`src/rtl/spram_pkg.sv`:
```
// Shared types and sizing for the SPRAM Wishbone bridge.
// The clear-sweep state exists only when SPRAM_CLEAR_EN is defined.
package spram_pkg;
    localparam int SPRAM_WORDS = 32768;
    localparam int SPRAM_AW    = 15;
    localparam int RAM_ADDR_W  = 22;
    localparam int NUM_LANES   = 4;

    typedef enum logic [2:0] {
        ST_IDLE  = 3'd0,
        ST_WRITE = 3'd1,
        ST_READ  = 3'd2,
        ST_RDATA = 3'd3,
`ifdef SPRAM_CLEAR_EN
        ST_CLEAR = 3'd5,
`endif
        ST_ACK   = 3'd4
    } state_t;
endpackage

```
`src/rtl/spram_clear_seq.sv`:
```
// Word-address up-counter for the post-reset zero-fill sweep (SPRAM_CLEAR_EN builds).
// done rises once the last word address has been handed out.
module spram_clear_seq #(
    parameter int WORDS = 32768,
    parameter int AW    = $clog2(WORDS)
) (
    input  logic          clk,
    input  logic          rst,
    input  logic          start,
    output logic [AW-1:0] addr,
    output logic          done
);
    always_ff @(posedge clk or posedge rst) begin
        if (rst) begin
            addr <= '0;
            done <= 1'b0;
        end else if (start && !done) begin
            addr <= addr + 1'b1;
            done <= (addr == AW'(WORDS - 1));
        end
    end
endmodule

```
`src/rtl/spram_wb_bridge.sv`:
```
// Wishbone classic slave driving the iCE40UP5K SPRAM port; one ack per accepted cycle.
// Define SPRAM_CLEAR_EN to zero-fill the bank after every reset before accepting requests.
module spram_wb_bridge
    import spram_pkg::*;
#(
    parameter int WORDS = SPRAM_WORDS
) (
    input  logic                  clk,
    input  logic                  rst,
    input  logic                  wb_cyc,
    input  logic                  wb_stb,
    input  logic                  wb_we,
    input  logic [NUM_LANES-1:0]  wb_sel,
    input  logic [31:0]           wb_adr,
    input  logic [31:0]           wb_dat,
    output logic [31:0]           wb_rdt,
    output logic                  wb_ack,
    output logic [NUM_LANES-1:0]  ram_wen,
    output logic [RAM_ADDR_W-1:0] ram_addr,
    output logic [31:0]           ram_wdata,
    input  logic [31:0]           ram_rdata,
    output logic                  busy
);
    localparam int AW = $clog2(WORDS);

    state_t                  state, state_d;
    logic                    ack_q, ack_d;
    logic [31:0]             rdt_d, wdata_d;
    logic [NUM_LANES-1:0]    wen_d;
    logic [RAM_ADDR_W-1:0]   addr_d;
    logic                    req;
    logic [AW-1:0]           index;
    logic                    unused_adr;

    assign req        = wb_cyc & wb_stb;
    assign index      = wb_adr[AW+1:2];
    assign unused_adr = ^{wb_adr[31:AW+2], wb_adr[1:0]};

    // A master that abandons its cycle never sees the late ack.
    assign wb_ack = ack_q & wb_cyc;

`ifdef SPRAM_CLEAR_EN
    localparam state_t RST_STATE = ST_CLEAR;
    logic [AW-1:0] clr_addr;
    logic          clr_done;

    spram_clear_seq #(.WORDS(WORDS), .AW(AW)) u_clear (
        .clk   (clk),
        .rst   (rst),
        .start (state == ST_CLEAR),
        .addr  (clr_addr),
        .done  (clr_done)
    );

    always_ff @(posedge clk or posedge rst) begin
        if (rst) busy <= 1'b1;
        else     busy <= (state_d == ST_CLEAR);
    end
`else
    localparam state_t RST_STATE = ST_IDLE;
    assign busy = 1'b0;
`endif

    always_comb begin
        state_d = state;
        ack_d   = ack_q;
        rdt_d   = wb_rdt;
        wen_d   = ram_wen;
        addr_d  = ram_addr;
        wdata_d = ram_wdata;
        case (state)
            ST_IDLE: begin
                wen_d = '0;
                if (req) begin
                    addr_d  = RAM_ADDR_W'(index);
                    wdata_d = wb_dat;
                    wen_d   = wb_we ? wb_sel : '0;
                    state_d = wb_we ? ST_WRITE : ST_READ;
                end
            end
            ST_WRITE: begin
                wen_d   = '0;
                ack_d   = 1'b1;
                state_d = ST_ACK;
            end
            ST_READ:  state_d = ST_RDATA;
            ST_RDATA: begin
                rdt_d   = ram_rdata;
                ack_d   = 1'b1;
                state_d = ST_ACK;
            end
            ST_ACK: begin
                ack_d   = 1'b0;
                state_d = ST_IDLE;
            end
`ifdef SPRAM_CLEAR_EN
            ST_CLEAR: begin
                if (clr_done) begin
                    wen_d   = '0;
                    state_d = ST_IDLE;
                end else begin
                    wen_d   = '1;
                    wdata_d = '0;
                    addr_d  = RAM_ADDR_W'(clr_addr);
                end
            end
`endif
            default: state_d = ST_IDLE;
        endcase
    end

    always_ff @(posedge clk or posedge rst) begin
        if (rst) begin
            state     <= RST_STATE;
            ack_q     <= 1'b0;
            wb_rdt    <= '0;
            ram_wen   <= '0;
            ram_addr  <= '0;
            ram_wdata <= '0;
        end else begin
            state     <= state_d;
            ack_q     <= ack_d;
            wb_rdt    <= rdt_d;
            ram_wen   <= wen_d;
            ram_addr  <= addr_d;
            ram_wdata <= wdata_d;
        end
    end
endmodule

```
`config.mk`:
```
export PLATFORM = ihp-sg13g2
export DESIGN_NAME = spram_wb_bridge
export DESIGN_NICKNAME = d
export VERILOG_FILES = /design/src/rtl/spram_pkg.sv /design/src/rtl/spram_clear_seq.sv /design/src/rtl/spram_wb_bridge.sv
export SDC_FILE = /design/constraint.sdc
export NUM_CORES = 1
export LEC_CHECK = 0
export BUFFER_PORTS_ARGS = -buffer_cell sg13g2_buf_2
export CORE_MARGIN = 18
export CORE_UTILIZATION = 50
export DETAILED_ROUTE_END_ITERATION = 10
export PLACE_DENSITY = 0.86
export SLEW_MARGIN = 20
export SYNTH_ARGS = -nofsm -noshare
export SYNTH_HDL_FRONTEND = slang
export SYNTH_SLANG_ARGS = --single-unit
```
`constraint.sdc`:
```
create_clock -name clk -period 3.35 [get_ports clk]
set_input_delay 0.1675 -clock clk [delete_from_list [all_inputs] [get_ports clk]]
set_output_delay 0.1675 -clock clk [all_outputs]
set_load 0.02 [all_outputs]
```
==> results of run 1 <==
## state kept, by name, summed over array words and instances, names as in the netlist
register / count
state: 3
ram_wdata: 32
ram_addr: 15
wb_rdt: 32
ack_q: 1
ram_wen: 4
## power by group through the flow
stage	clock (uW)	sequential [uW]	combinational [uW]
floorplan	0	2520	438
global placement	0	2250	1140
detailed placement	0	2270	1160
CTS	631	2260	1170
global route	670	2300	1230
finish	619	2260	1150
## worst min-delay path, delay by kind of cell
| family | cells | cell delay, ns |
|---|---|---|
| simple gates | 1 | 0.04 |
| buf+inv | 1 | 0.06 |
| compound gates | 1 | 0.05 |
## layout by cell type, fill, tap and decap left out, drive strengths merged
master       instances
a21oi                1
and2                 1
buf                212
dfrbpq              87
dlygate4sd3          6
inv                 11
mux2                79
nand2               10
nand2b               1
nor2                 1
nor2b                2
nor3                 1
o21ai                7
or2                  1
or3                  1
tielo                8
## cells by family after synthesis
logic type             Yosys count
AOI/OAI and AO/OA                8
buffers and inverters           20
DFF                             87
muxes                           79
other                            1
and+or+nand+nor                 18
## routing by layer
metal / share of wire / up-vias
Metal1: - / 1219
Metal5: 0 / -
Metal4: 0.0016 / 0
Metal2: 0.55 / 995
Metal3: 0.45 / 7
## per-stage QoR
| stage | power [uW] | instance area, sq um |
|---|---|---|
| floorplan | 2960 | 6270 |
| global placement | 3400 | 7720 |
| detailed placement | 3430 | 7720 |
| CTS | 4060 | 8160 |
| global route | 4200 | 8260 |
| finish | 4030 | 8260 |
## area by class of cell
class,count,share of cell area
clock buffers,17,0.0475
clock inverters,9,0.00593
inverters,2,0.00132
multi-input cells,105,0.201
flip-flops and latches,87,0.516
tie cells,8,0.00703
repair buffers,201,0.221
## final timing paths
path,start,slack (ns),end,depth (start not counted)
worst max register to register,state[2]$_DFFE_PP0P_,1.75,ram_wdata[23]$_DFFE_PP0P_,6
worst min register to register,state[2]$_DFFE_PP0P_,0.28,state[2]$_DFFE_PP0P_,1
max in group asynchronous,rst,2.33,ram_addr[11]$_DFFE_PP0P_,6
worst min-delay path,wb_sel[3],0.01,ram_wen[3]$_DFFE_PP0P_,3
min in group asynchronous,rst,0.13,wb_rdt[27]$_DFFE_PP0P_,2
worst max-delay path,state[2]$_DFFE_PP0P_,1.75,ram_wdata[23]$_DFFE_PP0P_,6
==> impl_metrics.yaml, run 1 <==
power_and_ir_drop:
  powerDensity_mw_per_mm2: 488
  pwr-share-comb: 0.286
  total_leakage_power_uw: 0.316
  power.share.sequential: 0.560
  p_sw_uw: 994
  intPower_uw: 3030
  clock_power_share: 0.154
  ir_drop_mv: 4.22
  switching_share: 0.247
die:
  chipHeight_um: 148
  die_x_um: 148
  core_area_sq_mm: 0.0122
  num_rows: 29
  ios: 197
  taps: 0
  die-area_sq_mm: 0.0218
  start_util: 0.511
routing:
  wl_metal3_um: 5730
  drc: 0
  routedWlPerCell_um: 29.9
  drt-total-wl_um: 12800
  wl_metal4_um: 21
  antenna_left: 0
  wl_metal2_um: 7100
  drtIter0Drc: 76
  first_pass_iters: 4
  viasPerCell: 5.18
  vias: 2221
global_route:
  antenna_found_initial: 0
  grt_pass1_wl_um: 18700
  grt.busiest_layer: "Metal2"
  grt_usage: 0.0800
  grt_pass1_vias: 2546
  grt_max_degree: 17
  metal2_usage: 0.197
  use_metal4: 0
  grt_util_metal3: 0.130
  grt-ovfl-total: 0
worst_setup_path:
  critical_path.slowest_cell: "nor3_2"
  path_common_cell: "buf_1"
  start_kind: "register"
  end_kind: "register"
  cpPeakStageDelay_ns: 0.29
  arrival_ns: 1.81
  cpLargestDelayFamily: "buffers and inverters"
  critical_path_buf_inv_count: 3
  worstPathRequired_ns: 3.56
  critPathMaxFanout: 8
  worstSetupPathType: "reg2reg"
  critical_path.cell_chain: "or2_1 -> nor3_2 -> buf_1 -> buf_1 -> buf_1 -> mux2_1"
yosys:
  syn_avg_cell_area_sq_um: 29.2
  synth-xor-area-share: 0
  synth_compound_area_frac: 0.0117
  netlist_instances: 213
  synth_ff_type: "dfrbpq_1"
  synthSimpleGateAreaFrac: 0.0248
  syn_area_sq_mm: 0.00622
  synth.ff_latch_count: 87
  ys_types: 19
  synth_top_area_share: 0.686
  synth_area_leader_cell: "dfrbpq_1"
  synth.mux.area_fraction: 0.231
  synth.most_common_cell: "dfrbpq_1"
  ys_seq_area_frac: 0.686
  yosys_warnings: 1
  synthTopCellsByCount: "dfrbpq_1, mux2_1, nand2_1"
  synth_comb_area_leader: "multiplexers"
  yosys-top-cells-area: "dfrbpq_1, mux2_1, buf_16"
clock_network:
  path_clk_slew_ns: 0.03
  clkSinkCount: 87
  hold_buffers: 0
  postCtsSetupBuffers: 0
  ctsResizeCount: 0
  max-clock-path-buffers: 2
  htreeDepth: 4
  clk_latency_ns: 0.33
  cts_buffers: 17
  cts_root_buf: "buf_4"
  cts_tree: "built"
cells_and_area:
  final_core_util: 0.679
  fin_cells: 429
  diodes: 0
  fill_cells: 527
  register_area_sq_mm: 0.00426
  layout.nets: 527
  drive_gt1_frac: 0.441
  multi_input_area_sq_mm: 0.00166
  syn2layout_area_growth_pct: 32.8
timing:
  hold_viol_final: 0
  setup_viol: 0
  worst_slew_pin_slew_ns: 0.309
  clock.fmax_mhz: 624
  setup_tns_ns: 0
  hold_slack_ns: 0.0128
  rsz0062_at_grt: "false"
  finalCriticalPeriod_ns: 1.60
  slew_viol_final: 0
  period_share: 0.478
  slew_headroom: 0.877
  fin_ws_ns: 1.75
  drv_fanout: 1
  fin_skew_ns: 0.00272
min_path:
  hold_path.class: "in2reg"
placement:
  io_buffers: 171
  gp_congestion: 0.569
  post-place-cells: 397
  hpwl_um: 10400
  place_ws_ns: 1.73
outcome:
  violations: "max-fanout violations"
  status: "finished with violations"
run:
  maxCapViolations: 0
No activity file was read; power rests on OpenSTA's default activity.
==> inputs of run 2 (changes only) <==
CORE_UTILIZATION = 46   (was 50)
PLACE_DENSITY = 0.79   (was 0.86)
clock period = 1.5 ns   (was 3.35 ns; I/O delays follow)
==> impl_metrics.yaml, run 2 (synthesis results as in run 1) <==
cells_and_area:
  diodes: 0
  drive_gt1_frac: 0.376
  syn2layout_area_growth_pct: 55.3
  mostFrequentLayoutCells: "buf_2, dlygate4sd3_1, dfrbpq_1"
  largestRegisters: "ram_wdata: 32 flops, wb_rdt: 32 flops, ram_addr: 15 flops"
  register_area_sq_mm: 0.00426
  fill_cells: 488
  final_core_util: 0.736
  multi_input_area_sq_mm: 0.00166
  final_common_cell: "buf_2"
  layout.nets: 614
timing:
  fin_ws_ns: 0.298
  hold_viol_final: 0
  period_share: 0.801
  clock.fmax_mhz: 832
  worst_slew_pin_slew_ns: 0.292
  slew_viol_final: 0
  setup_tns_ns: 0
  slew_headroom: 0.884
  finalCriticalPeriod_ns: 1.20
  setup_viol: 0
  drv_fanout: 1
  rsz0062_at_grt: "false"
  fin_skew_ns: 0.00337
global_route:
  antenna_found_initial: 0
  grt_usage: 0.0934
  grt_pass1_wl_um: 23700
  grt_max_degree: 17
  grt_pass1_vias: 3003
  grt-ovfl-total: 0
die:
  start_util: 0.474
  core_area_sq_mm: 0.0131
  num_rows: 30
  die_x_um: 152
  taps: 0
  die-area_sq_mm: 0.0232
  ios: 197
  chipHeight_um: 152
routing:
  vias: 2758
  drt-total-wl_um: 15900
  drtIter0Drc: 148
  antenna_left: 0
  first_pass_iters: 4
  viasPerCell: 5.34
  drc: 0
  routedWlPerCell_um: 30.9
clock_network:
  cts_root_buf: "buf_4"
  path_clk_slew_ns: 0.03
  clk_latency_ns: 0.33
  cts_tree: "built"
  cts_buffers: 17
  max-clock-path-buffers: 2
  postCtsSetupBuffers: 0
  clkSinkCount: 87
  htreeDepth: 4
power_and_ir_drop:
  powerDensity_mw_per_mm2: 959
  total_leakage_power_uw: 0.323
  power_uw: 9250
  ir_drop_mv: 14.2
run:
  maxCapViolations: 0
placement:
  hpwl_um: 10700
  gp_congestion: 0.593
  place_ws_ns: 0.315
  io_buffers: 171
worst_setup_path:
  critPathMaxFanout: 8
  start_kind: "register"
  end_kind: "register"
  worstPathRequired_ns: 1.72
  critical_path.cell_chain: "or2_1 -> nor3_2 -> buf_4 -> buf_1 -> mux2_1"
  arrival_ns: 1.42
  worstSetupPathType: "reg2reg"
  cpPeakStageDelay_ns: 0.21
  critical_path.slowest_cell: "buf_1"
min_path:
  hold_path.class: "in2reg"
outcome:
  violations: "max-fanout violations"
  status: "finished with violations"
run 2: cell type report:
type / count / area share
flip-flops and latches: 87 / 0.441
tie cells: 8 / 0.00601
inverters: 2 / 0.00132
multi-input cells: 105 / 0.172
repair buffers: 288 / 0.334
clock inverters: 9 / 0.00507
clock buffers: 17 / 0.0406
run 2: final timing paths:
path | start | to | slack, ns | cells past startpoint
worst max-delay path | state[2]$_DFFE_PP0P_ | ram_wdata[25]$_DFFE_PP0P_ | 0.30 | 5
worst min-delay path | wb_stb | state[0]$_DFFE_PP0P_ | 0.15 | 4
worst max register to register | state[2]$_DFFE_PP0P_ | ram_wdata[25]$_DFFE_PP0P_ | 0.30 | 5
worst min register to register | state[2]$_DFFE_PP0P_ | state[2]$_DFFE_PP0P_ | 0.28 | 1
max in group asynchronous | rst | wb_rdt[10]$_DFFE_PP0P_ | 0.64 | 5
min in group asynchronous | rst | ram_addr[0]$_DFFE_PP0P_ | 0.36 | 3
run 2: per-layer routing:
metal	track usage	vias to the layer above	wire length [um]
Metal4	0	0	238
Metal1	-	1391	-
Metal5	0	-	0
Metal2	0.250	1319	8910
Metal3	0.138	48	6800
run 2: through the flow:
| step | instance area, sq um | std cells | hold WS, ns |
|---|---|---|---|
| after floorplan | 6270 | 220 | 0.157 |
| after global placement | 7760 | 401 | 0.254 |
| after detailed placement | 7760 | 401 | 0.255 |
| after CTS | 9650 | 516 | 0.114 |
| after global routing | 9650 | 516 | 0.157 |
| final | 9650 | 516 | 0.146 |
run 2: critical path: cells and delay by family, from the launching register on:
kind                   cells  cell delay [ns]
multiplexers               1             0.21
buffers and inverters      2             0.37
AND/OR/NAND/NOR            2             0.31
flip-flops                 1             0.20
run 2: timing repair:
| item | CTS | global route |
|---|---|---|
| endpoints found under the hold margin | 88 | 0 |
| hold buffers | 89 | 0 |
| gates resized for setup | 0 | 0 |
run 2: where the power goes:
part	internal [uW]	total, uW	switching [uW]
Combinational	1410	2790	1370
Sequential	4670	5060	394
Clock	822	1410	585
Total	6900	9250	2350
==> inputs of run 3 (changes only) <==
CORE_UTILIZATION = 42   (was 46)
PLACE_DENSITY = 0.76   (was 0.79)
clock period = 1.1 ns   (was 1.5 ns; I/O delays follow)
==> impl_metrics.yaml, run 3 (synthesis results as in run 1) <==
timing:
  hold_viol_final: 0
  hold_slack_ns: 0.107
  slew_headroom: 0.927
  worst_slew_pin_slew_ns: 0.183
  setup_tns_ns: 0
  rsz0062_at_grt: "false"
  slew_viol_final: 0
  drv_fanout: 1
  period_share: 0.933
  setup_viol: 0
  clock.fmax_mhz: 974
  finalCriticalPeriod_ns: 1.03
  fin_skew_ns: 0.00419
clock_network:
  clk_latency_ns: 0.33
  path_clk_slew_ns: 0.04
  cts_tree: "built"
  cts_root_buf: "buf_4"
  postCtsSetupBuffers: 0
  htreeDepth: 4
  cts_buffers: 17
  clkSinkCount: 87
  max-clock-path-buffers: 2
worst_setup_path:
  reg2reg_slack_ns: 0.07
  path_common_cell: "buf_2"
  arrival_ns: 1.24
  critical_path.slowest_cell: "dfrbpq_1"
  cpPeakStageDelay_ns: 0.20
  worstSetupPathType: "reg2reg"
  critical_path_buf_inv_count: 2
  critPathMaxFanout: 8
  start_kind: "register"
  end_kind: "register"
  cpLargestDelayFamily: "buffers and inverters"
  worstPathRequired_ns: 1.31
  critical_path.cell_chain: "or2_1 -> nor3_2 -> buf_2 -> buf_2 -> mux2_1"
die:
  die_x_um: 158
  taps: 0
  ios: 197
  core_area_sq_mm: 0.0142
  chipHeight_um: 158
  die-area_sq_mm: 0.0249
  num_rows: 31
  start_util: 0.439
cells_and_area:
  final_core_util: 0.690
  diodes: 0
  largestRegisters: "ram_wdata: 32 flops, wb_rdt: 32 flops, ram_addr: 15 flops"
  syn2layout_area_growth_pct: 57.2
  register_area_sq_mm: 0.00426
  fill_cells: 591
  drive_gt1_frac: 0.404
  layout.nets: 620
  final_common_cell: "buf_2"
  multi_input_area_sq_mm: 0.00166
  mostFrequentLayoutCells: "buf_2, dlygate4sd3_1, dfrbpq_1"
outcome:
  status: "finished with violations"
  violations: "max-fanout violations"
placement:
  io_buffers: 171
  gp_congestion: 0.574
  hpwl_um: 10500
global_route:
  antenna_found_initial: 0
  grt-ovfl-total: 0
  grt_pass1_wl_um: 22400
  grt_max_degree: 17
  grt_usage: 0.0835
  grt_pass1_vias: 3047
routing:
  drt-total-wl_um: 15300
  vias: 2644
  antenna_left: 0
  drtIter0Drc: 129
  first_pass_iters: 4
  routedWlPerCell_um: 29.3
  drc: 0
  viasPerCell: 5.07
run:
  maxCapViolations: 0
power_and_ir_drop:
  ir_drop_mv: 27.6
  total_leakage_power_uw: 0.379
  powerDensity_mw_per_mm2: 1290
min_path:
  hold_path.class: "in2reg"
## run 3: what timing repair did
action	in CTS	in global routing
endpoints found under the hold margin	89	0
resized for setup	0	5
endpoints found under the setup margin	0	23
hold buffers	89	0
## run 3: path summary, 6_finish.rpt
| check | startpoint | endpoint | depth (start not counted) |
|---|---|---|---|
| max in group asynchronous | rst | ram_addr[8]$_DFFE_PP0P_ | 5 |
| setup reg to reg | state[2]$_DFFE_PP0P_ | ram_wdata[28]$_DFFE_PP0P_ | 5 |
| hold / removal | wb_stb | state[0]$_DFFE_PP0P_ | 4 |
| hold reg to reg | state[2]$_DFFE_PP0P_ | state[2]$_DFFE_PP0P_ | 1 |
| setup / recovery | state[2]$_DFFE_PP0P_ | ram_wdata[28]$_DFFE_PP0P_ | 5 |
| min in group asynchronous | rst | ram_addr[3]$_DFFE_PP0P_ | 3 |
## run 3: area by class of cell
cell class	instances	area share
Timing Repair Buffer	294	0.342
Multi-Input combinational cell	105	0.170
Tie cell	8	0.00594
Clock buffer	17	0.0401
Inverter	2	0.00130
Sequential cell	87	0.436
Clock inverter	9	0.00501
## run 3: per-stage QoR
stage | power (uW) | cell area (sq um) | instances | setup slack, ns
after floorplan | 8990 | 6270 | 220 | 0.0785
after global placement | 10400 | 7860 | 407 | 0.0360
after detailed placement | 10500 | 7860 | 407 | 0.0364
after CTS | 12600 | 9760 | 522 | 0.0236
after global routing | 13200 | 9770 | 522 | 0.0256
final | 12600 | 9770 | 522 | 0.0733
## run 3: power by group
group          switching (uW)  internal, uW  total, uW
registers                 526          6370       6890
logic                    1850          1980       3830
clock network             777          1120       1900
## run 3: metal layers
layer   track usage  part of all wire  vias to the layer above  wire (um)
Metal5            0                 0                        -          0
Metal4            0             0.011                        0        173
Metal3        0.127              0.42                       28       6440
Metal2        0.217              0.57                     1208       8680
Metal1            -                 -                     1408          -
## run 3: worst reg2reg max path, delay by kind of cell (launching register included)
family / cells / stage delay, ns
buffers and inverters: 2 / 0.29
DFF: 1 / 0.20
muxes: 1 / 0.19
and+or+nand+nor: 2 / 0.24
